The PDK used here is IHP SG13G2 with a modified .lib file: the timing, capacitance and power values were changed, while the .lef, .gds and wire RC files are unchanged. All results below are for the modified .lib, and differ from what the original PDK gives.

`src/rtl/mem_port_arbiter.sv`:
```
// mem_port_arbiter: shares one single-port RAM between the CPU controller and a DMA port
module mem_port_arbiter #(
  parameter int ADDR_WIDTH   = 8,
  parameter int DATA_WIDTH   = 16,
  parameter int READ_LATENCY = 1,
  parameter int STARVE_LIMIT = 4
) (
  input  logic                  clock,
  input  logic                  reset,
  input  logic                  cpu_req,
  input  logic                  cpu_we,
  input  logic [ADDR_WIDTH-1:0] cpu_addr,
  input  logic [DATA_WIDTH-1:0] cpu_wdata,
  output logic                  cpu_ack,
  output logic [DATA_WIDTH-1:0] cpu_rdata,
  input  logic                  dma_req,
  input  logic                  dma_we,
  input  logic [ADDR_WIDTH-1:0] dma_addr,
  input  logic [DATA_WIDTH-1:0] dma_wdata,
  output logic                  dma_ack,
  output logic [DATA_WIDTH-1:0] dma_rdata,
  output logic                  mem_en,
  output logic                  mem_we,
  output logic [ADDR_WIDTH-1:0] mem_addr,
  output logic [DATA_WIDTH-1:0] mem_wdata,
  input  logic [DATA_WIDTH-1:0] mem_rdata,
  output logic                  busy,
  output logic                  owner
);
  typedef enum logic [1:0] {IDLE, ISSUE, WAIT, DONE} state_t;
  localparam logic [3:0] LIMIT = 4'(STARVE_LIMIT);
  localparam logic [2:0] WAIT_INIT = 3'(READ_LATENCY - 1);
  state_t state, state_nxt;
  logic [3:0] starve_cnt;
  logic [2:0] wait_cnt;
  logic hold_we;
  logic [ADDR_WIDTH-1:0] hold_addr;
  logic [DATA_WIDTH-1:0] hold_wdata;
  logic grant, dma_win, last_wait;
  always_comb begin
    grant = state == IDLE && (cpu_req || dma_req);
    dma_win = dma_req && (!cpu_req || starve_cnt == LIMIT);
    last_wait = state == WAIT && wait_cnt == '0;
    state_nxt = state == IDLE  ? (grant ? ISSUE : IDLE) :
                state == ISSUE ? (hold_we ? DONE : WAIT) :
                state == WAIT  ? (last_wait ? DONE : WAIT) : IDLE;
    mem_en = state == ISSUE;
    mem_we = mem_en && hold_we;
    mem_addr = mem_en ? hold_addr : '0;
    mem_wdata = mem_en ? hold_wdata : '0;
    busy = state != IDLE;
    cpu_ack = state == DONE && !owner;
    dma_ack = state == DONE && owner;
  end
  always_ff @(posedge clock) begin
    if (reset) state <= IDLE;
    else state <= state_nxt;
  end
  always_ff @(posedge clock) begin
    if (reset) begin
      owner <= 1'b0;
      starve_cnt <= '0;
      wait_cnt <= '0;
      hold_we <= 1'b0;
      hold_addr <= '0;
      hold_wdata <= '0;
      cpu_rdata <= '0;
      dma_rdata <= '0;
    end else begin
      if (grant) begin
        owner <= dma_win;
        hold_we <= dma_win ? dma_we : cpu_we;
        hold_addr <= dma_win ? dma_addr : cpu_addr;
        hold_wdata <= dma_win ? dma_wdata : cpu_wdata;
        starve_cnt <= dma_win ? '0 : (dma_req && starve_cnt != LIMIT) ? starve_cnt + 4'd1 : starve_cnt;
      end
      wait_cnt <= state == ISSUE ? WAIT_INIT : state == WAIT ? wait_cnt - 3'd1 : wait_cnt;
      if (last_wait && owner) dma_rdata <= mem_rdata;
      if (last_wait && !owner) cpu_rdata <= mem_rdata;
    end
  end
endmodule

```
`config.mk`:
```
export PLATFORM = ihp-sg13g2
export DESIGN_NAME = mem_port_arbiter
export DESIGN_NICKNAME = d
export VERILOG_FILES = /design/src/rtl/mem_port_arbiter.sv
export SDC_FILE = /design/constraint.sdc
export NUM_CORES = 1
export LEC_CHECK = 0
export ABC_AREA = 1
export CORE_MARGIN = 22
export CORE_UTILIZATION = 30
export CTS_CLUSTER_DIAMETER = 30
export DETAILED_ROUTE_END_ITERATION = 8
export DONT_BUFFER_PORTS = 1
export GPL_ROUTABILITY_DRIVEN = 0
export LIB_FILES = /design/modified/sg13g2_stdcell_typ_1p20V_25C.lib
export SYNTH_ARGS = -nofsm -noshare
export SYNTH_HDL_FRONTEND = slang
export SYNTH_SLANG_ARGS = --single-unit
```
`constraint.sdc`:
```
create_clock -name clock -period 2.05 [get_ports clock]
set_input_delay 0.41 -clock clock [delete_from_list [all_inputs] [get_ports clock]]
set_output_delay 0.41 -clock clock [all_outputs]
set_load 0.02 [all_outputs]
```
`ihp-sg13g2_excerpts/config.mk`:
```
# From ihp-sg13g2/config.mk (excerpt)
# The design's config.mk overrides what is set with ?=.
export DONT_USE_CELLS += \
sg13g2_lgcp_1 \
sg13g2_sighold \
sg13g2_slgcp_1 \
sg13g2_dfrbp_2
export CORE_MARGIN ?= 17.5
export PLACE_DENSITY ?= 0.65
export MIN_ROUTING_LAYER    ?= Metal2
export MAX_ROUTING_LAYER    ?= Metal5
```
`ihp-sg13g2_excerpts/tech.lef`:
```
# From ihp-sg13g2/lef/sg13g2_tech.lef (excerpt)
LAYER Metal1
  TYPE ROUTING ;
  DIRECTION HORIZONTAL ;
  PITCH 0.42 ;
  WIDTH 0.16 ;
END Metal1
LAYER Metal2
  TYPE ROUTING ;
  DIRECTION VERTICAL ;
  PITCH 0.48 ;
  WIDTH 0.20 ;
END Metal2
LAYER Metal3
  TYPE ROUTING ;
  DIRECTION HORIZONTAL ;
  PITCH 0.42 ;
  WIDTH 0.20 ;
END Metal3
LAYER Metal4
  TYPE ROUTING ;
  DIRECTION VERTICAL ;
  PITCH 0.48 ;
  WIDTH 0.20 ;
END Metal4
LAYER Metal5
  TYPE ROUTING ;
  DIRECTION HORIZONTAL ;
  PITCH 0.42 ;
  WIDTH 0.20 ;
END Metal5
# From ihp-sg13g2/lef/sg13g2_stdcell.lef (excerpt)
SITE CoreSite
  CLASS CORE ;
  SIZE 0.48 BY 3.78 ;
END CoreSite
```
`ihp-sg13g2_excerpts/setRC.tcl`:
```
# From ihp-sg13g2/setRC.tcl (excerpt)
# kohm/um and pF/um, for estimates until the routed wires are extracted.
set_layer_rc -layer Metal2 -resistance 2.53519E-03 -capacitance 1.69121E-04
set_layer_rc -layer Metal3 -resistance 1.54329E-03 -capacitance 1.82832E-04
set_layer_rc -layer Metal4 -resistance 6.31424E-04 -capacitance 1.66454E-04
set_layer_rc -layer Metal5 -resistance 6.84051E-04 -capacitance 8.57431E-05
set_wire_rc -signal -resistance 2.07259E-03 -capacitance 1.73072E-04
set_wire_rc -clock -resistance 2.48603E-03 -capacitance 1.44812E-04
```
`ihp-sg13g2_excerpts/modified/cells.lib`:
```
/* modified .lib (not the original values) */
/* Excerpt of the modified library that the flow read. Cells: for some kinds of gate, the type with
   the most instances after synthesis. Some cells of the worst setup path after layout are included.
   Delay tables are given for some arcs of that path, cut to the rows and columns near its slews and
   loads. The other tables are samples, cut to their first index points. Everything else is left
   out. */
/* /design/modified/sg13g2_stdcell_typ_1p20V_25C.lib (modified) */
library (sg13g2_stdcell_typ_1p20V_25C) {
  delay_model : table_lookup;
  capacitive_load_unit (1,pf);
  leakage_power_unit : "1pW";
  time_unit : "1ns";
  voltage_unit : "1V";
  input_threshold_pct_fall : 50;
  input_threshold_pct_rise : 50;
  nom_voltage : 1.2;
  output_threshold_pct_fall : 50;
  output_threshold_pct_rise : 50;
  slew_lower_threshold_pct_fall : 20;
  slew_lower_threshold_pct_rise : 20;
  slew_upper_threshold_pct_fall : 80;
  slew_upper_threshold_pct_rise : 80;
  power_lut_template (POWER_7x7ds1) {
    variable_1 : input_transition_time;
    variable_2 : total_output_net_capacitance;
  }
  lu_table_template (TIMING_DELAY_7x7ds1) {
    variable_1 : input_net_transition;
    variable_2 : total_output_net_capacitance;
  }
  power_lut_template (passive_POWER_7x1ds1) {
    variable_1 : input_transition_time;
  }
  cell (sg13g2_a21oi_1) {
    area : 9.072;
    cell_leakage_power : 88.1473;
    pin (Y) {
      direction : "output";
      function : "!((A1*A2)+B1)";
      timing () {
        related_pin : "A1";
        timing_sense : negative_unate;
        timing_type : combinational;
        cell_rise (TIMING_DELAY_7x7ds1) {
          index_1 ("0.0186, 0.0966");
          index_2 ("0.001, 0.0234");
          values ( \
            "0.0347135, 0.13224", \
            "0.0537594, 0.15626" \
          );
        }
      }
      internal_power () {
        related_pin : "B1";
        rise_power (POWER_7x7ds1) {
          index_1 ("0.0186, 0.0966");
          index_2 ("0.001, 0.0234");
          values ( \
            "0.00213864, 0.00256534", \
            "0.00208195, 0.00232801" \
          );
        }
      }
    }
    pin (A1) {
      direction : "input";
      capacitance : 0.00283308;
    }
    pin (A2) {
      direction : "input";
      capacitance : 0.00286652;
    }
    pin (B1) {
      direction : "input";
      capacitance : 0.00270559;
    }
  }
  cell (sg13g2_buf_1) {
    area : 7.2576;
    cell_leakage_power : 50.7458;
    pin (X) {
      direction : "output";
      function : "A";
      timing () {
        related_pin : "A";
        timing_sense : positive_unate;
        timing_type : combinational;
        cell_rise (TIMING_DELAY_7x7ds1) {
          index_1 ("0.0186, 0.0966, 0.174");
          index_2 ("0.001, 0.0234, 0.039, 0.0648");
          values ( \
            "0.0412517, 0.0957114, 0.13188, 0.19158", \
            "0.0688687, 0.123859, 0.160086, 0.219693", \
            "0.086144, 0.141747, 0.177905, 0.237612" \
          );
        }
      }
    }
    pin (A) {
      direction : "input";
      capacitance : 0.00185598;
    }
  }
  cell (sg13g2_dfrbpq_1) {
    area : 48.9888;
    cell_leakage_power : 311.415;
    pin (Q) {
      direction : "output";
      function : "IQ";
      timing () {
        related_pin : "CLK";
        timing_sense : non_unate;
        timing_type : rising_edge;
        cell_rise (TIMING_DELAY_7x7ds1) {
          index_1 ("0.0186, 0.0966, 0.174");
          index_2 ("0.001, 0.0234");
          values ( \
            "0.14537, 0.206047", \
            "0.180311, 0.241523", \
            "0.204183, 0.265283" \
          );
        }
      }
    }
    pin (CLK) {
      direction : "input";
      capacitance : 0.00252041;
      internal_power () {
        rise_power (passive_POWER_7x1ds1) {
          index_1 ("0.0186, 0.0966");
          values ( \
            "0.00817463, 0.00788877" \
          );
        }
      }
    }
    pin (D) {
      direction : "input";
      capacitance : 0.00129185;
    }
    pin (RESET_B) {
      direction : "input";
      capacitance : 0.00462886;
    }
    ff (IQ,IQN) {
      clear : "RESET_B'";
      clocked_on : "CLK";
      next_state : "D";
    }
  }
  cell (sg13g2_inv_1) {
    area : 5.4432;
    cell_leakage_power : 28.3514;
    pin (Y) {
      direction : "output";
      function : "!(A)";
      timing () {
        related_pin : "A";
        timing_sense : negative_unate;
        timing_type : combinational;
        cell_fall (TIMING_DELAY_7x7ds1) {
          index_1 ("0.0186, 0.0966, 0.174");
          index_2 ("0.001, 0.0234, 0.039, 0.0648");
          values ( \
            "0.0186908, 0.0678193, 0.100212, 0.153714", \
            "0.0373031, 0.110779, 0.146153, 0.20084", \
            "0.0473824, 0.142781, 0.184402, 0.244267" \
          );
        }
      }
      internal_power () {
        related_pin : "A";
        rise_power (POWER_7x7ds1) {
          index_1 ("0.0186, 0.0966");
          index_2 ("0.001, 0.0234");
          values ( \
            "0.00115396, 0.00148392", \
            "0.00115362, 0.00130025" \
          );
        }
      }
    }
    pin (A) {
      direction : "input";
      capacitance : 0.00252336;
    }
  }
  cell (sg13g2_nand2_1) {
    area : 7.2576;
    cell_leakage_power : 67.4338;
    pin (Y) {
      direction : "output";
      function : "!(A*B)";
      timing () {
        related_pin : "A";
        timing_sense : negative_unate;
        timing_type : combinational;
        cell_rise (TIMING_DELAY_7x7ds1) {
          index_1 ("0.0186, 0.0966, 0.174");
          index_2 ("0.001, 0.0234, 0.039");
          values ( \
            "0.0272616, 0.104232, 0.156115", \
            "0.0524467, 0.155416, 0.209149", \
            "0.0650152, 0.19597, 0.256121" \
          );
        }
      }
    }
    pin (A) {
      direction : "input";
      capacitance : 0.0024819;
    }
    pin (B) {
      direction : "input";
      capacitance : 0.00256118;
    }
  }
  cell (sg13g2_nor2_1) {
    area : 7.2576;
    cell_leakage_power : 58.0465;
    pin (Y) {
      direction : "output";
      function : "!(A+B)";
      timing () {
        related_pin : "B";
        timing_sense : negative_unate;
        timing_type : combinational;
        cell_rise (TIMING_DELAY_7x7ds1) {
          index_1 ("0.0186, 0.0966");
          index_2 ("0.001, 0.0234, 0.039, 0.0648");
          values ( \
            "0.0379248, 0.179636, 0.276035, 0.434616", \
            "0.0624006, 0.217411, 0.313918, 0.473109" \
          );
        }
      }
    }
    pin (A) {
      direction : "input";
      capacitance : 0.00212848;
    }
    pin (B) {
      direction : "input";
      capacitance : 0.00204334;
    }
  }
  cell (sg13g2_tiehi) {
    area : 7.2576;
    cell_leakage_power : 40.6463;
    pin (L_HI) {
      direction : "output";
      function : "1";
    }
  }
  cell (sg13g2_xnor2_1) {
    area : 14.5152;
    cell_leakage_power : 95.4358;
    pin (Y) {
      direction : "output";
      function : "!(A^B)";
      timing () {
        related_pin : "A";
        timing_sense : non_unate;
        timing_type : combinational;
        cell_rise (TIMING_DELAY_7x7ds1) {
          index_1 ("0.0186, 0.0966, 0.174");
          index_2 ("0.001, 0.0234, 0.039");
          values ( \
            "0.0467806, 0.160317, 0.237658", \
            "0.0704665, 0.187981, 0.265636", \
            "0.0851806, 0.211876, 0.290201" \
          );
        }
      }
    }
    pin (A) {
      direction : "input";
      capacitance : 0.00545314;
    }
    pin (B) {
      direction : "input";
      capacitance : 0.00493566;
    }
  }
}
```
# results with the modified .lib
; Cells and area after synthesis, for the excerpt's cell types
[synth_cells_by_type]
columns = lib_cell, count, area_um2
row1 = a21oi_1, 141, 1279.2
row2 = inv_1, 129, 702.2
row3 = dfrbpq_1, 67, 3282.2
row4 = nor2_1, 46, 333.8
row5 = buf_1, 22, 159.7
row6 = nand2_1, 3, 21.8
row7 = xnor2_1, 1, 14.5
row8 = tiehi, 1, 7.3
row9 = types not in the excerpt (12), 87, 1027.0
row10 = all cells, 497, 6827.6

; Cell delays on the worst setup path of the routed design
; Loads are pin plus wire capacitance. Wire resistance can move a delay away from a plain table lookup.
[layout_path_start]
kind = register to output
launch_clock_arrival_ns = 0.2142
[layout_arcs]
columns = lib_cell, pins, edges, wire_delay_in_ns, input_slew_ns, fanout, load_pF, cell_delay_ns
row1 = dfrbpq_1, CLK -> Q, rise -> rise, 0.0000, 0.0201, 2, 0.0064, 0.1608
row2 = inv_1, A -> Y, rise -> fall, 0.0000, 0.0342, 6, 0.0219, 0.0726
row3 = nor2_1, B -> Y, fall -> rise, 0.0001, 0.0704, 1, 0.0027, 0.0656
row4 = buf_1, A -> X, rise -> rise, 0.0000, 0.0539, 3, 0.0385, 0.1429
row5 = inv_1, A -> Y, rise -> fall, 0.0006, 0.1347, 5, 0.0236, 0.1268
row6 = buf_1, A -> X, fall -> fall, 0.0001, 0.0913, 7, 0.0225, 0.1139
row7 = buf_1, A -> X, fall -> fall, 0.0002, 0.0649, 8, 0.0300, 0.1185
row8 = nor2_1, B -> Y, fall -> rise, 0.0002, 0.0821, 2, 0.0287, 0.2430
[layout_path_end]
arrival_time_ns = 1.2602
required_time_ns = 1.6400
setup_slack_ns = 0.3798

# results with the modified .lib
==> results_dict.tcl <==
set metrics [dict create \
    drv_fanout 1 \
    die_w_um 194.9 \
    nWellTaps 0 \
    drive_gt1_frac 0.08775 \
    track_usage 0.05503 \
    cts_buffers 17 \
    clk_transition_reported_paths_ns 0.02 \
    crit_buf_inv 5 \
    clockPowerShare 0.448 \
    synth_area_um2 6828 \
    cp_slowest_cell "nor2_1" \
    cts_tree "done" \
    clockRootBuffer "buf_8" \
    cts-resized-gates 0 \
    maxCapViolCount 0 \
    vias 3113 \
    ios 132 \
    dp_hpwl_um 12500 \
    drtPass1Iterations 4 \
    critPathLaunchType "flip-flop" \
    slew_headroom 0.8349 \
    drv_slew 0 \
    switching_share 0.2242 \
    clock-sinks 67 \
    dp_cells 574 \
    final.period_utilization 0.8147 \
    setup_tns_ns 0 \
    p_int_mw 2.785 \
    grt_pass1_wl_um 22820 \
    rsz0062_at_grt "no" \
    postRouteAntennaNets 0 \
    nNetsFinal 663 \
    rows 39 \
    tightest_slew_ns 0.4139 \
    avgViaCountPerCell 5.154 \
    cp_data_required_time_ns 1.64 \
    post-route-min-period_ns 1.670 \
    drtIter0Drc 99 \
    portBuffers 0 \
    fin_cells 604 \
    dieArea_um2 37970 \
    finalInstanceArea_um2 8109 \
    h-tree-depth 4 \
    synth_seq_cells 67 \
    crit_chain "inv_1 -> nor2_1 -> buf_1 -> inv_1 -> buf_1 -> buf_1 -> nor2_1" \
    fmax_ghz 0.5987 \
    synth_top_area_cell "dfrbpq_1" \
    crit_family "buffers and inverters" \
    detail_route.drc_violations 0 \
    report.final.hold_viol_count 0 \
    power_frac_seq 0.419 \
    critical_path.endpoint_type "primary output" \
    cp.arrival_ns 1.26 \
    power.density_nw_per_um2 442.8 \
    antenna_found_initial 0 \
    grt_start_max_net_pins 34 \
    clk_path_buf_depth 2 \
    cts_hold_buffers 0 \
    crit_fanout 8 \
    p_comb_frac 0.133 \
    die_h_um 194.9 \
    setup_violations 0 \
    switchingPower_mw 0.8050 \
    postSynthCellCount 497 \
    synth_top_area_frac 0.4807 \
    overflow 0 \
    skew_ns 0.004874 \
    violations "max-fanout violations" \
    start_util 0.3073 \
    avgSynthCellArea_um2 13.74 \
    cts_setup_buffers 0 \
    status "finished with violations" \
    wl_per_cell_um 25.23 \
    crit_type "flip-flop to primary output" \
    crit_top_cell "buf_1" \
    clock_latency_ns 0.22 \
    totalWireLength_um 15240 \
    placed_area_um2 7288 \
    leakage_nw 632.4 \
    final_cell_mix "inv_1, a21oi_1, dfrbpq_1, tiehi, nor2_1" \
    critical-path-max-stage-delay_ns 0.24 \
    irDropWorstVdd_uv 3417 \
    ys_warn_count 1 \
    area_growth_pct 18.76 \
    core_area_um2 22220 \
    antenna_cells 0 \
    seq_area_frac_synth 0.4807 \
    ys_top_cells_by_area "dfrbpq_1, a21oi_1, inv_1, nor2b_1, nor2_1" \
    grt_pass1_vias 3182 \
    final_common_cell "inv_1" \
    yosysUniqueCellTypes 20 \
    hold_path.class "primary input to flip-flop" \
]
## sequential cells by signal, indices dropped and copies added (netlist names)
register	count
dma_rdata	16
wait_cnt	3
owner	1
cpu_rdata	16
state	2
hold_we	1
hold_wdata	16
starve_cnt	4
hold_addr	8
## per-stage QoR
step	hold slack [ns]	util	worst slack, ns	total power, mW
2_1_floorplan	0.2461	-	0.8376	1.878
5_1_grt	0.2446	0.3649	0.2406	3.755
3_5_place_dp	0.2777	0.3280	0.5968	1.983
6_report	0.2459	0.3649	0.3798	3.591
3_3_place_gp	0.2589	0.3280	0.6470	1.967
4_1_cts	0.2412	0.3649	0.3531	3.625
## path summary, 6_finish.rpt
check | startpoint | to | slack [ns] | cells after the start
min | reset | state[0] | 0.25 | 1
max reg2reg | state[1] | hold_wdata[13] | 0.61 | 10
min reg2reg | owner | owner | 0.28 | 2
max | state[0] | mem_we | 0.38 | 7
## worst register-to-register path, stage by stage, from the launching register on
cell and delay (ns):
dfrbpq_1 0.19, nor2_1 0.17, inv_1 0.16, nor2_1 0.19, inv_1 0.13, buf_1 0.15, buf_1 0.11, buf_1 0.11
a21oi_1 0.06, inv_1 0.03, a21oi_1 0.04
## per-layer routing
| metal | GRT usage | wire length [um] | vias to the layer above |
|---|---|---|---|
| Metal1 | - | - | 1707 |
| Metal5 | 0 | 0 | - |
| Metal3 | 0.1021 | 8021 | 41 |
| Metal4 | 0 | 183 | 0 |
| Metal2 | 0.1193 | 7033 | 1365 |
## cell usage after synthesis, drive strengths merged
| master | instances |
|---|---|
| xnor2 | 1 |
| nor2 | 47 |
| nand3b | 1 |
| nor4 | 1 |
| buf | 28 |
| a21oi | 151 |
| nand2 | 4 |
| tiehi | 1 |
| inv | 131 |
| nor2b | 59 |
| nor3 | 6 |
| dfrbpq | 67 |
## power groups by stage
stage               combinational (mW)  sequential (mW)  clock, mW
detailed placement               0.468             1.51          0
finish                           0.477             1.50       1.61
floorplan                        0.380             1.50          0
CTS                              0.473             1.51       1.65
global placement                 0.455             1.51          0
global route                     0.540             1.51       1.70
## logic make-up after synthesis
kind of cell,Yosys count,share of synthesized area
AOI/OAI and AO/OA,151,0.2086
xor gates and xnor gates,1,0.002126
buffers and inverters,159,0.1496
DFF,67,0.4807
and+or+nand+nor,118,0.1579
other,1,0.001063
## layout make-up
| type | instances | area, um2 |
|---|---|---|
| Tie cell | 67 | 486.3 |
| Inverter | 131 | 720.3 |
| Fill cell | 1440 | 14110 |
| Clock buffer | 17 | 749.3 |
| Timing Repair Buffer | 39 | 283.0 |
| Sequential cell | 67 | 3282 |
| Clock inverter | 13 | 70.76 |
| Multi-Input combinational cell | 270 | 2517 |
No activity file was read; power rests on OpenSTA's default activity.
